**src/rtl/clock_hex_display_if.sv**
```systemverilog
// Display-side bundle between the timer and the HH:MM:SS seven-segment driver.
// Carries binary time fields in (i_*) and the six segment digits plus status out (o_*).
// Ports: i_seconds/i_minutes/i_hours (timer -> display), o_hex0..5, o_busy, o_update (display -> board).
interface clock_hex_display_if;
  logic [5:0] i_seconds;
  logic [5:0] i_minutes;
  logic [6:0] i_hours;
  logic [6:0] o_hex0;
  logic [6:0] o_hex1;
  logic [6:0] o_hex2;
  logic [6:0] o_hex3;
  logic [6:0] o_hex4;
  logic [6:0] o_hex5;
  logic       o_busy;
  logic       o_update;

  // Timer / board side: drives time, observes digits.
  modport master (
    output i_seconds, i_minutes, i_hours,
    input  o_hex0, o_hex1, o_hex2, o_hex3, o_hex4, o_hex5, o_busy, o_update
  );

  // Display driver side.
  modport slave (
    input  i_seconds, i_minutes, i_hours,
    output o_hex0, o_hex1, o_hex2, o_hex3, o_hex4, o_hex5, o_busy, o_update
  );
endinterface

```
**src/rtl/clock_hex_display.sv**
```systemverilog
// Purpose: snapshot timer seconds/minutes/hours and drive six static active-low 7-seg digits (HH:MM:SS).
// Latency: digits commit (tens_s+1)+(tens_m+1)+(tens_h+1)+1 edges after the snapshot edge.
// Backpressure: none; refresh ticks arriving while a conversion runs are dropped, not queued.
//
// Ports:
//   clk, rst_n       - clock, asynchronous active-low reset
//   bus.i_seconds    - 6-bit binary seconds      bus.o_hex0/1 - seconds ones/tens
//   bus.i_minutes    - 6-bit binary minutes      bus.o_hex2/3 - minutes ones/tens
//   bus.i_hours      - 7-bit binary hours        bus.o_hex4/5 - hours ones/tens
//   bus.o_busy       - high while converting     bus.o_update - one-cycle pulse on commit
// Segment encoding: active-low, bit0 = a .. bit6 = g.
// Optional build macro LEADING_ZERO_BLANK_EN: blank the hours tens digit when it is zero.
// REFRESH_DIV = CLOCK_FREQ / REFRESH_HZ must be at least 32 so a full conversion
// (at most 7+7+10+1 cycles) always finishes before the next tick.
module clock_hex_display #(
  parameter int CLOCK_FREQ = 50_000_000,
  parameter int REFRESH_HZ = 1000
) (
  input  logic                 clk,
  input  logic                 rst_n,
  clock_hex_display_if.slave   bus
);

  localparam int REFRESH_DIV = CLOCK_FREQ / REFRESH_HZ;
  localparam int CNT_W       = $clog2(REFRESH_DIV);
  localparam logic [CNT_W-1:0] CNT_LAST = CNT_W'(REFRESH_DIV - 1);

  localparam logic [6:0] SEG_ZERO  = 7'h40;
  localparam logic [6:0] SEG_BLANK = 7'h7F;
  localparam logic [6:0] SEG_DASH  = 7'h3F;

`ifdef LEADING_ZERO_BLANK_EN
  localparam logic [6:0] HEX5_RST = SEG_BLANK;
`else
  localparam logic [6:0] HEX5_RST = SEG_ZERO;
`endif

  typedef enum logic [2:0] {
    IDLE   = 3'd0,
    CONV_S = 3'd1,
    CONV_M = 3'd2,
    CONV_H = 3'd3,
    COMMIT = 3'd4
  } state_t;

  // Decimal digit to active-low segment pattern.
  function automatic logic [6:0] seg7(input logic [3:0] d);
    logic [6:0] s;
    case (d)
      4'd0:    s = 7'h40;
      4'd1:    s = 7'h79;
      4'd2:    s = 7'h24;
      4'd3:    s = 7'h30;
      4'd4:    s = 7'h19;
      4'd5:    s = 7'h12;
      4'd6:    s = 7'h02;
      4'd7:    s = 7'h78;
      4'd8:    s = 7'h00;
      4'd9:    s = 7'h10;
      default: s = SEG_BLANK;
    endcase
    return s;
  endfunction

  // ---------------------------------------------------------------------------
  // Refresh divider: free-running, terminal count is the snapshot tick.
  // ---------------------------------------------------------------------------
  logic [CNT_W-1:0] r_cnt;
  logic             w_tick;

  assign w_tick = (r_cnt == CNT_LAST);

  always_ff @(posedge clk or negedge rst_n) begin
    if (!rst_n) begin
      r_cnt <= '0;
    end else if (w_tick) begin
      r_cnt <= '0;
    end else begin
      r_cnt <= r_cnt + 1'b1;
    end
  end

  // ---------------------------------------------------------------------------
  // Conversion state and working registers.
  // r_rem holds the field being reduced; seconds go straight into it at the
  // snapshot, minutes and hours wait in their own snapshot registers.
  // ---------------------------------------------------------------------------
  state_t     r_state;
  logic [6:0] r_rem;
  logic [3:0] r_tens;
  logic [5:0] r_min_snap;
  logic [6:0] r_hr_snap;
  logic [3:0] r_s_tens, r_s_ones;
  logic [3:0] r_m_tens, r_m_ones;
  logic [3:0] r_h_tens, r_h_ones;
  logic       r_h_dash;
  logic [6:0] r_hex0, r_hex1, r_hex2, r_hex3, r_hex4, r_hex5;
  logic       r_busy;
  logic       r_update;

  logic       w_rem_ge10;
  logic [6:0] w_hex4_nxt;
  logic [6:0] w_hex5_nxt;

  assign w_rem_ge10 = (r_rem >= 7'd10);

  // Hours digit patterns, resolved from the latched BCD and the dash flag.
  always_comb begin
    w_hex4_nxt = seg7(r_h_ones);
    w_hex5_nxt = seg7(r_h_tens);
    if (r_h_dash) begin
      w_hex4_nxt = SEG_DASH;
      w_hex5_nxt = SEG_DASH;
    end
`ifdef LEADING_ZERO_BLANK_EN
    else if (r_h_tens == 4'd0) begin
      w_hex5_nxt = SEG_BLANK;
    end
`endif
  end

  always_ff @(posedge clk or negedge rst_n) begin
    if (!rst_n) begin
      r_state    <= IDLE;
      r_rem      <= '0;
      r_tens     <= '0;
      r_min_snap <= '0;
      r_hr_snap  <= '0;
      r_s_tens   <= '0;
      r_s_ones   <= '0;
      r_m_tens   <= '0;
      r_m_ones   <= '0;
      r_h_tens   <= '0;
      r_h_ones   <= '0;
      r_h_dash   <= 1'b0;
      r_hex0     <= SEG_ZERO;
      r_hex1     <= SEG_ZERO;
      r_hex2     <= SEG_ZERO;
      r_hex3     <= SEG_ZERO;
      r_hex4     <= SEG_ZERO;
      r_hex5     <= HEX5_RST;
      r_busy     <= 1'b0;
      r_update   <= 1'b0;
    end else begin
      r_update <= 1'b0;
      case (r_state)
        IDLE: begin
          // Coherent snapshot: all three fields sampled on the tick edge.
          if (w_tick) begin
            r_rem      <= {1'b0, bus.i_seconds};
            r_min_snap <= bus.i_minutes;
            r_hr_snap  <= bus.i_hours;
            r_tens     <= '0;
            r_busy     <= 1'b1;
            r_state    <= CONV_S;
          end
        end

        CONV_S: begin
          if (w_rem_ge10) begin
            r_rem  <= r_rem - 7'd10;
            r_tens <= r_tens + 4'd1;
          end else begin
            r_s_tens <= r_tens;
            r_s_ones <= r_rem[3:0];
            r_rem    <= {1'b0, r_min_snap};
            r_tens   <= '0;
            r_state  <= CONV_M;
          end
        end

        CONV_M: begin
          if (w_rem_ge10) begin
            r_rem  <= r_rem - 7'd10;
            r_tens <= r_tens + 4'd1;
          end else begin
            r_m_tens <= r_tens;
            r_m_ones <= r_rem[3:0];
            r_rem    <= r_hr_snap;
            r_tens   <= '0;
            r_state  <= CONV_H;
          end
        end

        CONV_H: begin
          // r_rem can only be >= 100 on the first CONV_H cycle: subtraction
          // never starts for such values, so this is the on-entry range check.
          if (r_rem >= 7'd100) begin
            r_h_dash <= 1'b1;
            r_state  <= COMMIT;
          end else if (w_rem_ge10) begin
            r_rem  <= r_rem - 7'd10;
            r_tens <= r_tens + 4'd1;
          end else begin
            r_h_dash <= 1'b0;
            r_h_tens <= r_tens;
            r_h_ones <= r_rem[3:0];
            r_state  <= COMMIT;
          end
        end

        COMMIT: begin
          // All six digits change together so the display never shows a mix
          // of old and new time.
          r_hex0   <= seg7(r_s_ones);
          r_hex1   <= seg7(r_s_tens);
          r_hex2   <= seg7(r_m_ones);
          r_hex3   <= seg7(r_m_tens);
          r_hex4   <= w_hex4_nxt;
          r_hex5   <= w_hex5_nxt;
          r_update <= 1'b1;
          r_busy   <= 1'b0;
          r_state  <= IDLE;
        end

        default: begin
          r_busy  <= 1'b0;
          r_state <= IDLE;
        end
      endcase
    end
  end

  assign bus.o_hex0   = r_hex0;
  assign bus.o_hex1   = r_hex1;
  assign bus.o_hex2   = r_hex2;
  assign bus.o_hex3   = r_hex3;
  assign bus.o_hex4   = r_hex4;
  assign bus.o_hex5   = r_hex5;
  assign bus.o_busy   = r_busy;
  assign bus.o_update = r_update;

endmodule
```
**src/flat_wrapper.sv**
```systemverilog
// flat-port wrapper written by rule: the top's interface ports become plain ports
module clock_hex_display_flat 
#(
  parameter int CLOCK_FREQ = 50_000_000,
  parameter int REFRESH_HZ = 1000
)
  (clk, rst_n, bus_i_seconds, bus_i_minutes, bus_i_hours, bus_o_hex0, bus_o_hex1, bus_o_hex2, bus_o_hex3, bus_o_hex4, bus_o_hex5, bus_o_busy, bus_o_update);
  clock_hex_display_if bus_i ();
  input  logic clk;
  input  logic rst_n;
  input wire logic [$bits(bus_i.i_seconds)-1:0] bus_i_seconds;
  input wire logic [$bits(bus_i.i_minutes)-1:0] bus_i_minutes;
  input wire logic [$bits(bus_i.i_hours)-1:0] bus_i_hours;
  output wire logic [$bits(bus_i.o_hex0)-1:0] bus_o_hex0;
  output wire logic [$bits(bus_i.o_hex1)-1:0] bus_o_hex1;
  output wire logic [$bits(bus_i.o_hex2)-1:0] bus_o_hex2;
  output wire logic [$bits(bus_i.o_hex3)-1:0] bus_o_hex3;
  output wire logic [$bits(bus_i.o_hex4)-1:0] bus_o_hex4;
  output wire logic [$bits(bus_i.o_hex5)-1:0] bus_o_hex5;
  output wire logic [$bits(bus_i.o_busy)-1:0] bus_o_busy;
  output wire logic [$bits(bus_i.o_update)-1:0] bus_o_update;
  assign bus_i.i_seconds = bus_i_seconds;
  assign bus_i.i_minutes = bus_i_minutes;
  assign bus_i.i_hours = bus_i_hours;
  assign bus_o_hex0 = bus_i.o_hex0;
  assign bus_o_hex1 = bus_i.o_hex1;
  assign bus_o_hex2 = bus_i.o_hex2;
  assign bus_o_hex3 = bus_i.o_hex3;
  assign bus_o_hex4 = bus_i.o_hex4;
  assign bus_o_hex5 = bus_i.o_hex5;
  assign bus_o_busy = bus_i.o_busy;
  assign bus_o_update = bus_i.o_update;
  clock_hex_display #(.CLOCK_FREQ(CLOCK_FREQ), .REFRESH_HZ(REFRESH_HZ)) u_core (.clk(clk), .rst_n(rst_n), .bus(bus_i));
endmodule
```
**config.mk**
```make
export PLATFORM = asap7
export DESIGN_NAME = clock_hex_display_flat
export DESIGN_NICKNAME = d
export VERILOG_FILES = /design/src/rtl/clock_hex_display_if.sv /design/src/rtl/clock_hex_display.sv /design/src/flat_wrapper.sv
export SDC_FILE = /design/constraint.sdc
export NUM_CORES = 1
export LEC_CHECK = 0
export BUFFER_PORTS_ARGS = -buffer_cell BUFx2_ASAP7_75t_R
export CAP_MARGIN = 20
export CORE_MARGIN = 1
export CORE_UTILIZATION = 30
export CORNER = TC
export CTS_BUF_LIST = BUFx8_ASAP7_75t_R
export CTS_CLUSTER_SIZE = 12
export DETAILED_ROUTE_END_ITERATION = 16
export GPL_TIMING_DRIVEN = 0
export PLACE_DENSITY = 0.57
export SYNTH_ARGS = -nofsm -noshare
export SYNTH_HDL_FRONTEND = slang
export SYNTH_SLANG_ARGS = --single-unit
```
**constraint.sdc**
```tcl
# times in ps, capacitances in fF
create_clock -name clk -period 340 [get_ports clk]
set_clock_uncertainty 5 [all_clocks]
set_input_delay 68 -clock clk [delete_from_list [all_inputs] [get_ports clk]]
set_output_delay 68 -clock clk [all_outputs]
set_load 2 [all_outputs]
```
## Yosys cells after proc, flatten, opt, wreduce, memory -nomap -nowiden

Memory sizes are Yosys's and may differ from the RTL's. A register that Yosys moved wholly into a read port is not among the register bits.
Index checks and enable logic that the tools add are counted.

- Register bits: 84
- Bits in latches: 0
- Bits in writable memories: 0
- Bits in read-only memories: 672
- Output and inout port bits: 44
- Memories kept: 6

Memory list:

| name | words | width | read ports | clocked after Yosys merged registers in | wr ports | line | source |
|---|---|---|---|---|---|---|---|
| (no name shown) | 16 | 7 | 1 | 1 | 0 | clock_hex_display.sv:49 | `case (d)` |
| (no name shown) | 16 | 7 | 1 | 1 | 0 | clock_hex_display.sv:49 |  |
| (no name shown) | 16 | 7 | 1 | 1 | 0 | clock_hex_display.sv:49 |  |
| (no name shown) | 16 | 7 | 1 | 1 | 0 | clock_hex_display.sv:49 |  |
| (no name shown) | 16 | 7 | 1 | 0 | 0 | clock_hex_display.sv:49 |  |
| (no name shown) | 16 | 7 | 1 | 0 | 0 | clock_hex_display.sv:49 |  |

- $add $sub $neg: 3
- Multipliers: 0
- Divide/modulo/power cells: 0
- Order comparisons: 2
- Equal/unequal tests: 12
- Shifts and indexed selects: 0
- Muxes and demuxes: 25
- Bitwise logic cells: 3
- Reduce and logical (&&, ||, !) cells: 18

Operator list:

| operator | number |
|---|---|
| two-way mux 7 bit | 7 |
| one-hot mux 7 bit (4 select lines) | 1 |
| adder 16 x 1 -> 16 bit (second input constant) | 1 |
| == test 16 bit (second input constant) | 1 |
| two-way mux 16 bit | 1 |
| two-way mux 4 bit | 4 |
| two-way mux 3 bit | 5 |
| one-hot mux 3 bit (4 select lines) | 1 |
| one-hot mux 4 bit (3 select lines) | 1 |
| AND reduction 4 bit | 3 |
| AND reduction 2 bit | 5 |
| != test 2 bit (second input constant) | 4 |
| greater-or-equal comparator 7 x 4 -> 1 bit (second input constant) | 1 |
| greater-or-equal comparator 7 bit (second input constant) | 1 |
| subtractor 7 x 4 -> 7 bit (second input constant) | 1 |
| == test 3 x 2 -> 1 bit (second input constant) | 2 |
| adder 4 x 1 -> 4 bit (second input constant) | 1 |
| logical NOT 1 bit | 4 |
| two-way mux 1 bit | 4 |
| != test 2 x 1 -> 1 bit (second input constant) | 2 |
| nonzero test 4 bit | 1 |
| == test 3 x 1 -> 1 bit (second input constant) | 1 |
| == test 3 bit (second input constant) | 1 |
| logical NOT 3 bit | 1 |
| 7 further kinds | 9 |

## Logic depth before layout (Yosys ltp)

Gate-level depths: netlist of run 1.

- Depth after elaboration: 4
- Depth in mapped cells: 9
- Gate-level depth less buffers: 6

## Worst setup path before layout of run 1

OpenSTA, ideal clock, no wires.

- Kind: flip-flop to flip-flop
- From: reg u_core.r_cnt[0]
- To: reg u_core.r_hr_snap[1]
- Library setup time: 27.8 ps
- Arrival time: 269.2 ps
- Setup slack: 38.0 ps
- Cell stages (with the launch flop): 8
- Buffers on the path: 2
- Period minus slack after synthesis: 302.0 ps
- Cells stage by stage: DFFASRHQNx1 > OR4x2 > NOR3x1 > AND4x1 > BUFx3 > BUFx3 > NAND2x1 > OAI21x1

- Longest elaborated chain between the ends: 2

RTL lines:

| item | line | source |
|---|---|---|
| from (decl) | clock_hex_display.sv:68 | `logic [CNT_W-1:0] r_cnt;` |
| from (signal assigned) | clock_hex_display.sv:79 | `r_cnt <= r_cnt + 1'b1;` |
| == test 16 bit | clock_hex_display.sv:71 | `assign w_tick = (r_cnt == CNT_LAST);` |
| AND reduction 2 bit (no source line) | - |  |
| to (signal assigned) | clock_hex_display.sv:152 | `r_hr_snap <= bus.i_hours;` |
| to (decl) | clock_hex_display.sv:92 | `logic [6:0] r_hr_snap;` |

Every way passes these cells.
A chain may end at the register's enable or synchronous reset.

## Worst setup path in the final report of run 1

- From: reg u_core.r_cnt[0]
- To: reg u_core.r_hr_snap[3]

Same word-level chain as after synthesis.

==> implementation parameters, run 1 <==
Parameter                              Value

Critical path
  Standard cell with the maximum stage delay on the critical path    DFFASRHQNx1
  Maximum single-stage delay on the critical path    79 ps
  Type of the worst setup path    reg2reg
  Type of origin of the critical path    flip-flop
  Setup slack on the worst flop-to-flop path    about 17 ps
  Reg-to-Reg Start    u_core.r_cnt[0]
  Family of cells with the greatest summed delay on the critical path    simple AND/OR/NAND/NOR gates
  Reg2reg path depth    7
  Crit path DAT    356 ps
  Cell occurring most often along the worst timing path    BUFx3
  Crit path buf inv count    2
  Ordered cell list for the critical path    OR4x2 > NOR3x1 > AND4x1 > BUFx3 > BUFx3 > NAND2x1 > OAI21x1
  Endpoint class of the critical path    flip-flop
  CP required    373 ps
  End of the worst register-to-register path    u_core.r_hr_snap[3]
  Maximum fanout encountered on the critical timing path    10

Clock network
  Clock network latency to the later pin of the worst-skew pair    between 50 and 60 ps
  CTS tree    done
  Clock root buffer master    BUFx8
  Total of hold buffers inserted after clock tree synthesis    0
  Post-CTS Setup Repair Bufs    0
  Clock buffer count from CTS    9
  H-tree levels    3
  Clock Sinks    between 100 and 150
  Largest buffer count on any clock path    2
  Clock transition at the register clock pins on the worst setup and hold paths after CTS    21 ps

Logic synthesis
  Fraction of registers with async set or reset after synthesis    1.00
  List of most frequent post-synthesis cells    DFFASRHQNx1 (112), INVx1 (84), NAND2x1 (59)
  Library cell with the largest summed area after synthesis    DFFASRHQNx1
  Sequential cell area fraction in the yosys report    0.474
  Simple-gate area share of the yosys netlist    0.173
  Distinct cells, synth    41
  Synthesized instance count    606
  Synthesized area    89.6 sq um
  Top cells by area, synth    DFFASRHQNx1 (47%), NAND2x1 (5.8%), OA21x2 (5.0%)
  Area share of xor/xnor cells in the synthesized design    0.0304
  Share of synthesized cell area in full adder, half adder and majority cells    0
  Largest family of logic cells by synthesized area    compound AO/OA/AOI/OAI gates
  Syn_area_per_cell    0.148 sq um
  Library cell with the highest instance count after synthesis    DFFASRHQNx1
  Compound-Gate Fraction of Synth Area    0.248
  Syn. warnings    1
  Top flip-flop cell by instance count after synthesis    DFFASRHQNx1
  Top cell type's share of synthesized area    0.474
  Number of flip-flops and latches in the synthesized netlist    about 110

Cells and area
  Synthesis-to-finish area growth    19.0%
  Share of post-route cells with drive strength above 1    0.294
  Net total in the final layout    816
  Number of diodes added for antenna fixing    0
  Final core utilization    0.364

GRT
  Maximum number of pins on one net before global-route repair    43
  Residual overflow from global routing    0
  Global-route wire length before repair    roughly 2800 microns
  Vias in the first global route    ~5.5k
  GR Util All Layers    0.0581

Placed design
  Weighted congestion at the end of routability-driven global placement    0.548
  Buffers added on ports    64
  Detail Placement HPWL    1300 microns

STA
  Transition time of the tightest slew-check pin    68.2 ps
  Relative slew slack    0.787
  Final cycle utilization of the critical path    0.950
  Clock period minus worst slack    323 ps
  Final count of negative-setup-slack endpoints    0
  Number of endpoints with negative hold slack in the final report    0
  Pins Over Slew Limit    0
  Achievable frequency    between 3000 and 4000 MHz
  Unrepaired setup endpoints after global routing    no

Power
  Power Internal    approximately 340 uW
  PwrDens    4740 nW/um^2
  Flop pwr share    0.444
  Combinational Power Share    0.052
  Total leakage power    0.0928 uW
  Pwr Total    506 uW
  Sw frac    0.334
  Sw Pwr    169 uW
  IR drop worst, VDD    roughly 2200 uV
  Clock power frac    0.504

Floorplan
  Die outline width    a little under 20 microns
  CORE AREA    293 sq um
  Number of top-level design ports    65
  Number of cell rows    63
  Area enclosed by the die boundary    372 sq um
  Effective utilization at floorplan    0.306
  Vertical die dimension    19.3 microns

Route
  Remaining antenna violation count after routing    0
  Aggregate routed wire length    1720 microns
  Count of unresolved DRC violations after routing    0
  Routed length on M2    721 microns
  Wire length on M3    862 microns
  Ratio of routed vias to standard cells    6.50
  DR pass1 iterations    4
  M4 wire length    approximately 100 microns
  DR WL/cell    approximately 1.9 microns
  Number of DRC markers after the initial detailed-route iteration    between 100 and 150
  Via count    6021

Run status
  Status    completed

Job
  Reported max-cap violation count    0

Hold path
  Classification of the worst-slack hold path    in2async
placed cells by master (no fill, tap or decap), types with 4 or more instances in the layout:
cell type,instances
OR3x1,34
AOI22x1,8
OA211x2,15
BUFx3,10
AND2x2,15
INVx1,85
OAI21x1,23
AO31x2,6
NOR2x1,6
NAND2x1,58
TIEHIx1,112
AO21x1,34
BUFx8,9
AND3x1,28
DFFASRHQNx1,112
BUFx6f,4
OA21x2,44
BUFx2,83
OR2x2,6
OAI22x1,9
XOR2x2,14
AOI21x1,31
AND4x1,11
sequential cells by signal, indices dropped and copies added, names as in the netlist, 6 cells and up:
signal	flops
u_core.r_cnt	16
u_core.bus.o_hex0	7
u_core.bus.o_hex1	7
u_core.bus.o_hex2	7
u_core.bus.o_hex3	7
u_core.bus.o_hex4	7
u_core.bus.o_hex5	7
u_core.r_hr_snap	7
u_core.r_rem	7
u_core.r_min_snap	6
layer usage:
layer / track usage / up-vias / share of wire
M1: - / 2324 / -
M2: 0.136 / 3460 / 0.42
M3: 0.119 / 197 / 0.50
M4: 0.0159 / 40 / 0.060
M5: 0.0125 / 0 / 0.018
M6: 0 / 0 / 0
M7: 0 / - / 0
per-stage QoR:
step                      TNS (ps)  setup slack [ps]  std cells  cell area [sq um]  hold slack (ps)
after floorplan                  0              38.0        717               94.4             36.3
after global placement        -243             -46.1        907                103             51.8
after detailed placement         0             0.972        910                104             52.1
after CTS                        0              5.02        926                107            0.984
after global routing             0              4.60        926                107            0.712
final                            0              17.1        926                107             2.52
final cells by class:
class,count,area (sq um)
Fill cell,1485,186
Sequential cell,112,42.5
Multi-Input combinational cell,374,40.5
Timing Repair Buffer,67,5.76
Tie cell,112,4.90
Inverter,86,3.82
Tap cell,126,3.67
Buffer,33,2.83
Clock buffer,9,1.57
Clock inverter,7,1.14
power groups by stage:
stage                     combinational (uW)  sequential, uW  clock [uW]
final                                   26.4             224         255
after global routing                    28.6             224         273
after CTS                               26.5             225         262
after detailed placement                26.5             232           0
after global placement                  22.2             232           0
after floorplan                         9.97             232           0
worst max-delay path by stage:
stage                                 to  slack (ps)  cells past startpoint               from
floorplan            u_core.r_hr_snap[1]          38                      7    u_core.r_cnt[0]
global placement    u_core.bus.o_hex3[6]         -46                      1              rst_n
detailed placement  u_core.bus.o_hex2[0]           1                      7  u_core.r_state[0]
CTS                 u_core.bus.o_hex2[0]           5                      7  u_core.r_state[0]
global route         u_core.r_hr_snap[2]           5                      7    u_core.r_cnt[0]
finish               u_core.r_hr_snap[3]          17                      7    u_core.r_cnt[0]
repair_timing:
action                                 4_1_cts  5_1_grt
endpoints found under the hold margin        0        0
setup endpoints to repair                    0       12
gates resized for setup                      0        1
logic make-up (layout without fill, tap and decap cells):
family / count (synthesis) / count (layout)
buf+inv: 119 / 202
xor+xnor: 17 / 17
flops: 112 / 112
other cells: 1 / 112
simple gates: 170 / 170
compound gates: 187 / 187
(Power assumes the default switching activity.)
==> run 2: changes to the inputs <==
--- a/config.mk
+++ b/config.mk
@@ -14,6 +14,7 @@
 export CTS_CLUSTER_SIZE = 12
 export DETAILED_ROUTE_END_ITERATION = 16
 export GPL_TIMING_DRIVEN = 0
+export MAX_ROUTING_LAYER = M5
 export PLACE_DENSITY = 0.57
 export SYNTH_ARGS = -nofsm -noshare
 export SYNTH_HDL_FRONTEND = slang
==> run 2 against run 1 <==
Effect of this change:
- sequential power hardly changed
- hold slack better by 0.32 ps
- clock power hardly changed
- combinational power hardly changed
- via count hardly changed
- critical path depth stayed put
- clock-buffer cell count stayed put
- critical path type unchanged
==> implementation parameters, run 2 (synthesis results as in run 1) <==
Parameter                              Value

Run status
  Status    completed

Cells and area
  Share of post-route cells with drive strength above 1    0.294 (unchanged)
  Synthesis-to-finish area growth    19.0% (unchanged)
  Most frequent cells in the layout    DFFASRHQNx1 (112), TIEHIx1 (112), INVx1 (85)
  Final core utilization    0.364 (unchanged)
  Summed area of non-filler cells in the final layout    107 sq um (unchanged)
  Register with the highest flop count    u_core.r_cnt
  Number of diodes added for antenna fixing    0 (unchanged)
  Filler instances    1485 (unchanged)
  Flip-flop count of the largest register after layout    16 (unchanged)
  Net total in the final layout    816 (unchanged)

STA
  Unrepaired setup endpoints after global routing    no
  Transition time of the tightest slew-check pin    69.3 ps (+1.08 ps)
  Pins Over Slew Limit    0 (unchanged)
  Clock period minus worst slack    322 ps (-1.02 ps)
  Final cycle utilization of the critical path    0.947 (-0.00300)
  Achievable frequency    3110 MHz (+0.32%)
  Post-route worst hold slack    2.84 ps (+0.318 ps)
  Final count of negative-setup-slack endpoints    0 (unchanged)
  Relative slew slack    0.784 (-0.00338)
  Number of endpoints with negative hold slack in the final report    0 (unchanged)

Critical path
  Endpoint class of the critical path    flip-flop
  Maximum fanout encountered on the critical timing path    10 (unchanged)
  Type of the worst setup path    reg2reg
  Maximum single-stage delay on the critical path    79 ps (about the same)
  Worst Setup SP    u_core.r_cnt[0]
  Standard cell with the maximum stage delay on the critical path    DFFASRHQNx1
  CP required    374 ps (about the same)
  Setup slack on the worst flop-to-flop path    18 ps (about the same)
  End of the worst register-to-register path    u_core.r_min_snap[5]
  Cell occurring most often along the worst timing path    BUFx3
  Ordered cell list for the critical path    OR4x2 > NOR3x1 > AND4x1 > BUFx3 > BUFx3 > NAND2x1 > OAI21x1
  Reg-to-Reg Start    u_core.r_cnt[0]
  End of the critical path    u_core.r_min_snap[5]
  Crit path DAT    355 ps (about the same)
  Type of origin of the critical path    flip-flop
  Reg2reg path depth    7 (unchanged)

Power
  Power Internal    337 uW (about the same)
  Sw Pwr    169 uW (about the same)
  Total leakage power    0.0928 uW (unchanged)
  Clock power frac    0.504 (about the same)
  Flop pwr share    0.444 (about the same)
  PwrDens    4740 nW/um^2 (about the same)
  IR drop worst, VDD    2160 uV (+0.12%)
  Combinational Power Share    0.052 (about the same)
  Sw frac    0.334 (about the same)

Floorplan
  Die outline width    19.3 microns (unchanged)
  Number of top-level design ports    65 (unchanged)
  Vertical die dimension    19.3 microns (unchanged)
  CORE AREA    293 sq um (unchanged)
  Area enclosed by the die boundary    372 sq um (unchanged)
  Number of cell rows    63 (unchanged)
  Effective utilization at floorplan    0.306 (unchanged)

Route
  Remaining antenna violation count after routing    0 (unchanged)
  Number of DRC markers after the initial detailed-route iteration    132 (-8.3%)
  Ratio of routed vias to standard cells    6.50 (about the same)
  DR pass1 iterations    4 (unchanged)
  Aggregate routed wire length    1720 microns (+0.23%)
  Via count    6017 (-0.066%)
  Count of unresolved DRC violations after routing    0 (unchanged)
  DR WL/cell    1.86 microns (+0.23%)

Clock network
  Largest buffer count on any clock path    2 (unchanged)
  Clock root buffer master    BUFx8
  CTS tree    done
  H-tree levels    3 (unchanged)
  Total of hold buffers inserted after clock tree synthesis    0 (unchanged)
  Clock Sinks    112 (unchanged)
  Clock buffer count from CTS    9 (unchanged)
  Post-CTS Setup Repair Bufs    0 (unchanged)
  Clock transition at the register clock pins on the worst setup and hold paths after CTS    21 ps (about the same)
  Clock network latency to the later pin of the worst-skew pair    57 ps (about the same)

GRT
  GR Util All Layers    0.0759 (+0.0178)
  Global-route wire length before repair    2790 microns (+0.18%)
  Residual overflow from global routing    0 (unchanged)
  M2 track demand over resource    0.138 (+0.00158)
  GR M4 Demand/Resource    0.0139 (-0.00192)
  Busiest layer in global routing    M2
  Maximum number of pins on one net before global-route repair    43 (unchanged)
  Global-route track usage on M3    0.118 (-0.000246)
  Vias in the first global route    5530 (-0.23%)

Placed design
  Detail Placement HPWL    1300 microns (unchanged)
  Buffers added on ports    64 (unchanged)
  Post-DP Area    104 sq um (unchanged)
  Weighted congestion at the end of routability-driven global placement    0.578 (+5.6%)

Hold path
  Classification of the worst-slack hold path    in2async

Job
  Reported max-cap violation count    0 (unchanged)
-- run 2: cell counts in the layout (fill, tap and decap cells not counted) --
Identical to the previous run, type by type.
-- run 2: how the worst min path moves through the flow --
| stage | cells after the start | start | endpoint | slack, ps |
|---|---|---|---|---|
| floorplan | 0 | rst_n | u_core.bus.o_hex0[6] | 36 |
| global placement | 1 | u_core.bus.o_hex4[6] | u_core.bus.o_hex4[6] | 52 |
| detailed placement | 1 | u_core.bus.o_hex4[6] | u_core.bus.o_hex4[6] | 52 |
| CTS | 1 | rst_n | u_core.r_cnt[1] | 0.9 |
| global route | 1 | rst_n | u_core.r_cnt[0] | 0.7 |
| finish | 1 | rst_n | u_core.r_cnt[1] | 3 |
-- run 2: worst max-delay path, delay by kind of cell, from the launching register on --
family                 cells  cell delay, ps
and+or+nand+nor            4             140
buffers and inverters      2              66
DFF                        1              79
AOI/OAI and AO/OA          1              10
-- run 2: stage by stage --
| step | cells | setup TNS [ps] | total power [uW] | worst slack (ps) |
|---|---|---|---|---|
| floorplan | 717 | 0 | 242 | 38.0 |
| global placement | 907 | -244 | 254 | -46.2 |
| detailed placement | 910 | 0 | 258 | 0.889 |
| CTS | 926 | 0 | 513 | 4.94 |
| global route | 926 | 0 | 526 | 4.48 |
| finish | 926 | 0 | 506 | 18.1 |
-- run 2: layout make-up --
type,count,area [sq um],area share
sequential,112,42.5,0.398
multi-input combinational,374,40.5,0.380
timing repair buffer,67,5.76,0.0540
tie,112,4.90,0.0459
inverter,86,3.82,0.0358
tap,126,3.67,0.0344
buffer,33,2.83,0.0265
clock buffer,9,1.57,0.0148
clock inverter,7,1.14,0.0107
-- run 2: power groups by stage --
stage / Clock, uW / Sequential [uW] / Combinational (uW)
6_report: 255 / 224 / 26.4
3_3_place_gp: 0 / 232 / 22.2
2_1_floorplan: 0 / 232 / 9.97
5_1_grt: 273 / 224 / 28.6
4_1_cts: 262 / 225 / 26.5
3_5_place_dp: 0 / 232 / 26.5
-- run 2: what timing repair did --
item                                    in CTS  in global routing
endpoints found under the setup margin       0                 12
hold endpoints to repair                     0                  0
gates resized for setup                      0                  1
-- run 2: routing by layer --
metal  vias up  share of wire  wire, microns
M4          39          0.054             93
M2        3459           0.43            735
M5           0          0.020             35
M1        2324              -              -
M3         195           0.50            859
M6           0              0              0
M7           -              0              0
==> run 3: changes to the inputs <==
--- a/config.mk
+++ b/config.mk
@@ -5,6 +5,7 @@
 export SDC_FILE = /design/constraint.sdc
 export NUM_CORES = 1
 export LEC_CHECK = 0
+export ABC_AREA = 1
 export BUFFER_PORTS_ARGS = -buffer_cell BUFx2_ASAP7_75t_R
 export CAP_MARGIN = 20
 export CORE_MARGIN = 1
==> run 3 against run 2 <==
Effect of this change:
- area after synthesis up 0.83%
- clock-buffer cell count unchanged
- first-iteration DRC count decreased by 29%
- non-clock buffer count shrank 10
- highest routed layer unchanged
- sequential share of layout area is essentially flat
- hold slack better by 9.9 ps
- global-route usage decreased by 0.23 points
- total power fell by 4.9%
- sequential cell count unchanged
==> implementation parameters, run 3 <==
Parameter                              Value

Critical path
  CP required    383 ps (+9 ps)
  Family of cells with the greatest summed delay on the critical path    buffers and inverters
  Standard cell with the maximum stage delay on the critical path    DFFASRHQNx1
  Crit path buf inv count    3 (+1)
  Maximum fanout encountered on the critical timing path    10 (unchanged)
  Crit path DAT    367 ps (+12 ps)
  Endpoint class of the critical path    flip-flop
  Type of origin of the critical path    flip-flop
  Type of the worst setup path    reg2reg
  Cell occurring most often along the worst timing path    BUFx2
  Ordered cell list for the critical path    NAND2x1 > NOR2x1 > INVx1 > BUFx2 > BUFx2 > AOI22x1
  Maximum single-stage delay on the critical path    85 ps (+6 ps)

Floorplan
  Effective utilization at floorplan    0.307 (+0.00158)
  Vertical die dimension    19.4 microns (+0.37%)
  Number of cell rows    63 (unchanged)
  Area enclosed by the die boundary    375 sq um (+0.74%)
  Die outline width    19.4 microns (+0.37%)
  Number of top-level design ports    65 (unchanged)
  CORE AREA    294 sq um (+0.31%)

Clock network
  Largest buffer count on any clock path    2 (unchanged)
  Clock Sinks    112 (unchanged)
  CTS tree    done
  Clock network latency to the later pin of the worst-skew pair    57 ps (about the same)
  Clock transition at the register clock pins on the worst setup and hold paths after CTS    21 ps (about the same)
  Post-CTS Setup Repair Bufs    0 (unchanged)
  Clock buffer count from CTS    9 (unchanged)
  H-tree levels    3 (unchanged)
  Post-CTS resize count    0 (unchanged)
  Total of hold buffers inserted after clock tree synthesis    0 (unchanged)
  Clock root buffer master    BUFx8

Placed design
  Detail Placement HPWL    1290 microns (-0.80%)
  # placed instances    946 (+4.0%)
  Buffers added on ports    64 (unchanged)
  Setup Slack @ Placement    12.3 ps (+11.4 ps)
  Weighted congestion at the end of routability-driven global placement    0.590 (+1.9%)

STA
  Unrepaired setup endpoints after global routing    no
  Relative slew slack    0.652 (-0.132)
  Number of endpoints with negative hold slack in the final report    0 (unchanged)
  Achievable frequency    3090 MHz (-0.64%)
  Transition time of the tightest slew-check pin    111 ps (+42.2 ps)
  Final cycle utilization of the critical path    0.953 (+0.00606)
  Pins Over Slew Limit    0 (unchanged)
  Setup slack after layout    16.1 ps (-2.06 ps)
  Final count of negative-setup-slack endpoints    0 (unchanged)
  Clock period minus worst slack    324 ps (+2.06 ps)
  Post-route worst hold slack    12.7 ps (+9.89 ps)
  Sum of negative setup slack    0 ps (unchanged)

GRT
  Maximum number of pins on one net before global-route repair    51 (+19%)
  Global-route wire length before repair    2700 microns (-3.2%)
  M2 track demand over resource    0.141 (+0.00355)
  GR M4 Demand/Resource    0.0134 (-0.000578)
  Vias in the first global route    5293 (-4.3%)
  Global-route track usage on M3    0.107 (-0.0110)
  Residual overflow from global routing    0 (unchanged)
  GR Util All Layers    0.0736 (-0.00229)
  Busiest layer in global routing    M2

Run status
  Status    completed

Logic synthesis
  Number of flip-flops and latches in the synthesized netlist    112 (unchanged)
  Fraction of registers with async set or reset after synthesis    1.00 (unchanged)
  Library cell with the largest summed area after synthesis    DFFASRHQNx1
  Synthesized instance count    643 (+6.1%)
  Distinct cells, synth    36 (-12%)
  Top cell type's share of synthesized area    0.470 (-0.00390)
  Synthesized area    90.3 sq um (+0.83%)
  Sequential cell area fraction in the yosys report    0.470 (-0.00390)
  List of most frequent post-synthesis cells    INVx1 (121), DFFASRHQNx1 (112), AO21x1 (82)
  Library cell with the highest instance count after synthesis    INVx1
  Syn. warnings    1 (unchanged)
  Top flip-flop cell by instance count after synthesis    DFFASRHQNx1
  Top cells by area, synth    DFFASRHQNx1 (47%), AO21x1 (7.9%), NOR2x1 (7.8%)
  Syn_area_per_cell    0.140 sq um (-5.0%)

Cells and area
  Synthesis-to-finish area growth    18.2%
  Share of post-route cells with drive strength above 1    0.204 (-0.0902)
  Most frequent cells in the layout    INVx1 (122), DFFASRHQNx1 (112), TIEHIx1 (112)
  Flip-flop count of the largest register after layout    16 (unchanged)
  Net total in the final layout    852 (+4.4%)
  Register with the highest flop count    u_core.r_cnt
  Commonest non-fill, non-tap cell in the layout    INVx1
  Number of standard cells in the layout, taps in and fillers out    961 (+3.8%)
  Number of diodes added for antenna fixing    0 (unchanged)

Power
  PwrDens    4510 nW/um^2 (-5.0%)
  IR drop worst, VDD    1890 uV (-12%)
  Total leakage power    0.0863 uW (-7.1%)
  Pwr Total    481 uW (-4.9%)

Route
  Number of DRC markers after the initial detailed-route iteration    94 (-29%)
  DR pass1 iterations    4 (unchanged)
  Ratio of routed vias to standard cells    6.09 (-6.3%)
  DR WL/cell    1.76 microns (-5.5%)
  Via count    5851 (-2.8%)
  Count of unresolved DRC violations after routing    0 (unchanged)
  Aggregate routed wire length    1690 microns (-2.0%)
  Remaining antenna violation count after routing    0 (unchanged)

Job
  Reported max-cap violation count    0 (unchanged)

Hold path
  Classification of the worst-slack hold path    in2async
run 3: cell count changes in the layout (fill, tap and decap cells not counted), sizes merged, moves of 15 or more:
cell / delta
NOR2: +78
AO21: +48
INV: +39
OA21: -32
OR3: -25
AND3: -17
AOI22: +15
OA211: -15
run 3: per-layer routing:
metal,wire length [microns],up-vias
M4,96,32
M7,0,-
M5,39,0
M3,795,192
M2,758,3314
M6,0,0
M1,-,2313
run 3: layout make-up:
class / count / area, sq um
repair buffers: 66 / 5.57
inverters: 125 / 5.58
clock inverters: 6 / 0.758
tie cells: 112 / 4.90
plain buffers: 24 / 2.39
fillers: 1500 / 187
multi-input cells: 381 / 39.9
flip-flops and latches: 112 / 42.5
clock buffers: 9 / 1.57
well taps: 126 / 3.67
run 3: worst paths after layout:
kind                                 startpoint                    to  slack, ps  cells after the start
hold / removal                            rst_n  u_core.bus.o_hex0[2]         13                      1
setup / recovery              u_core.r_state[1]  u_core.bus.o_hex0[2]         16                      6
setup reg to reg              u_core.r_state[1]  u_core.bus.o_hex0[2]         16                      6
max in group asynchronous                 rst_n  u_core.bus.o_hex4[6]        199                      2
min in group clk               bus_i_minutes[1]  u_core.r_min_snap[1]         24                      2
hold reg to reg            u_core.bus.o_hex4[3]  u_core.bus.o_hex4[3]         51                      1
run 3: worst reg2reg max path, delay by kind of cell, from the launching register on:
| family | cells | stage delay [ps] |
|---|---|---|
| AOI/OAI and AO/OA | 1 | 29 |
| buffers and inverters | 3 | 130 |
| DFF | 1 | 85 |
| and+or+nand+nor | 2 | 67 |
run 3: kinds of logic (layout without fill, tap and decap cells):
kind of cell / Yosys count / after routing / share of synthesized area
other: 1 / 112 / 0.000484
AOI/OAI and AO/OA: 179 / 179 / 0.217
buffers and inverters: 149 / 230 / 0.0883
DFF: 112 / 112 / 0.470
and+or+nand+nor: 186 / 186 / 0.196
xor gates and xnor gates: 16 / 16 / 0.0284
run 3: where the power goes:
group / internal, uW / switching [uW] / leakage, uW
sequential: 218 / 0 / 0.0163
combinational: 7.57 / 19.6 / 0.0672
clock: 100 / 136 / 0.00280
total: 326 / 155 / 0.0863
run 3: stage by stage:
stage                      util  cell area [sq um]
after floorplan               -               95.2
after global placement    0.352                104
after detailed placement  0.355                104
after global routing      0.363                107
after CTS                 0.363                107
final                     0.363                107
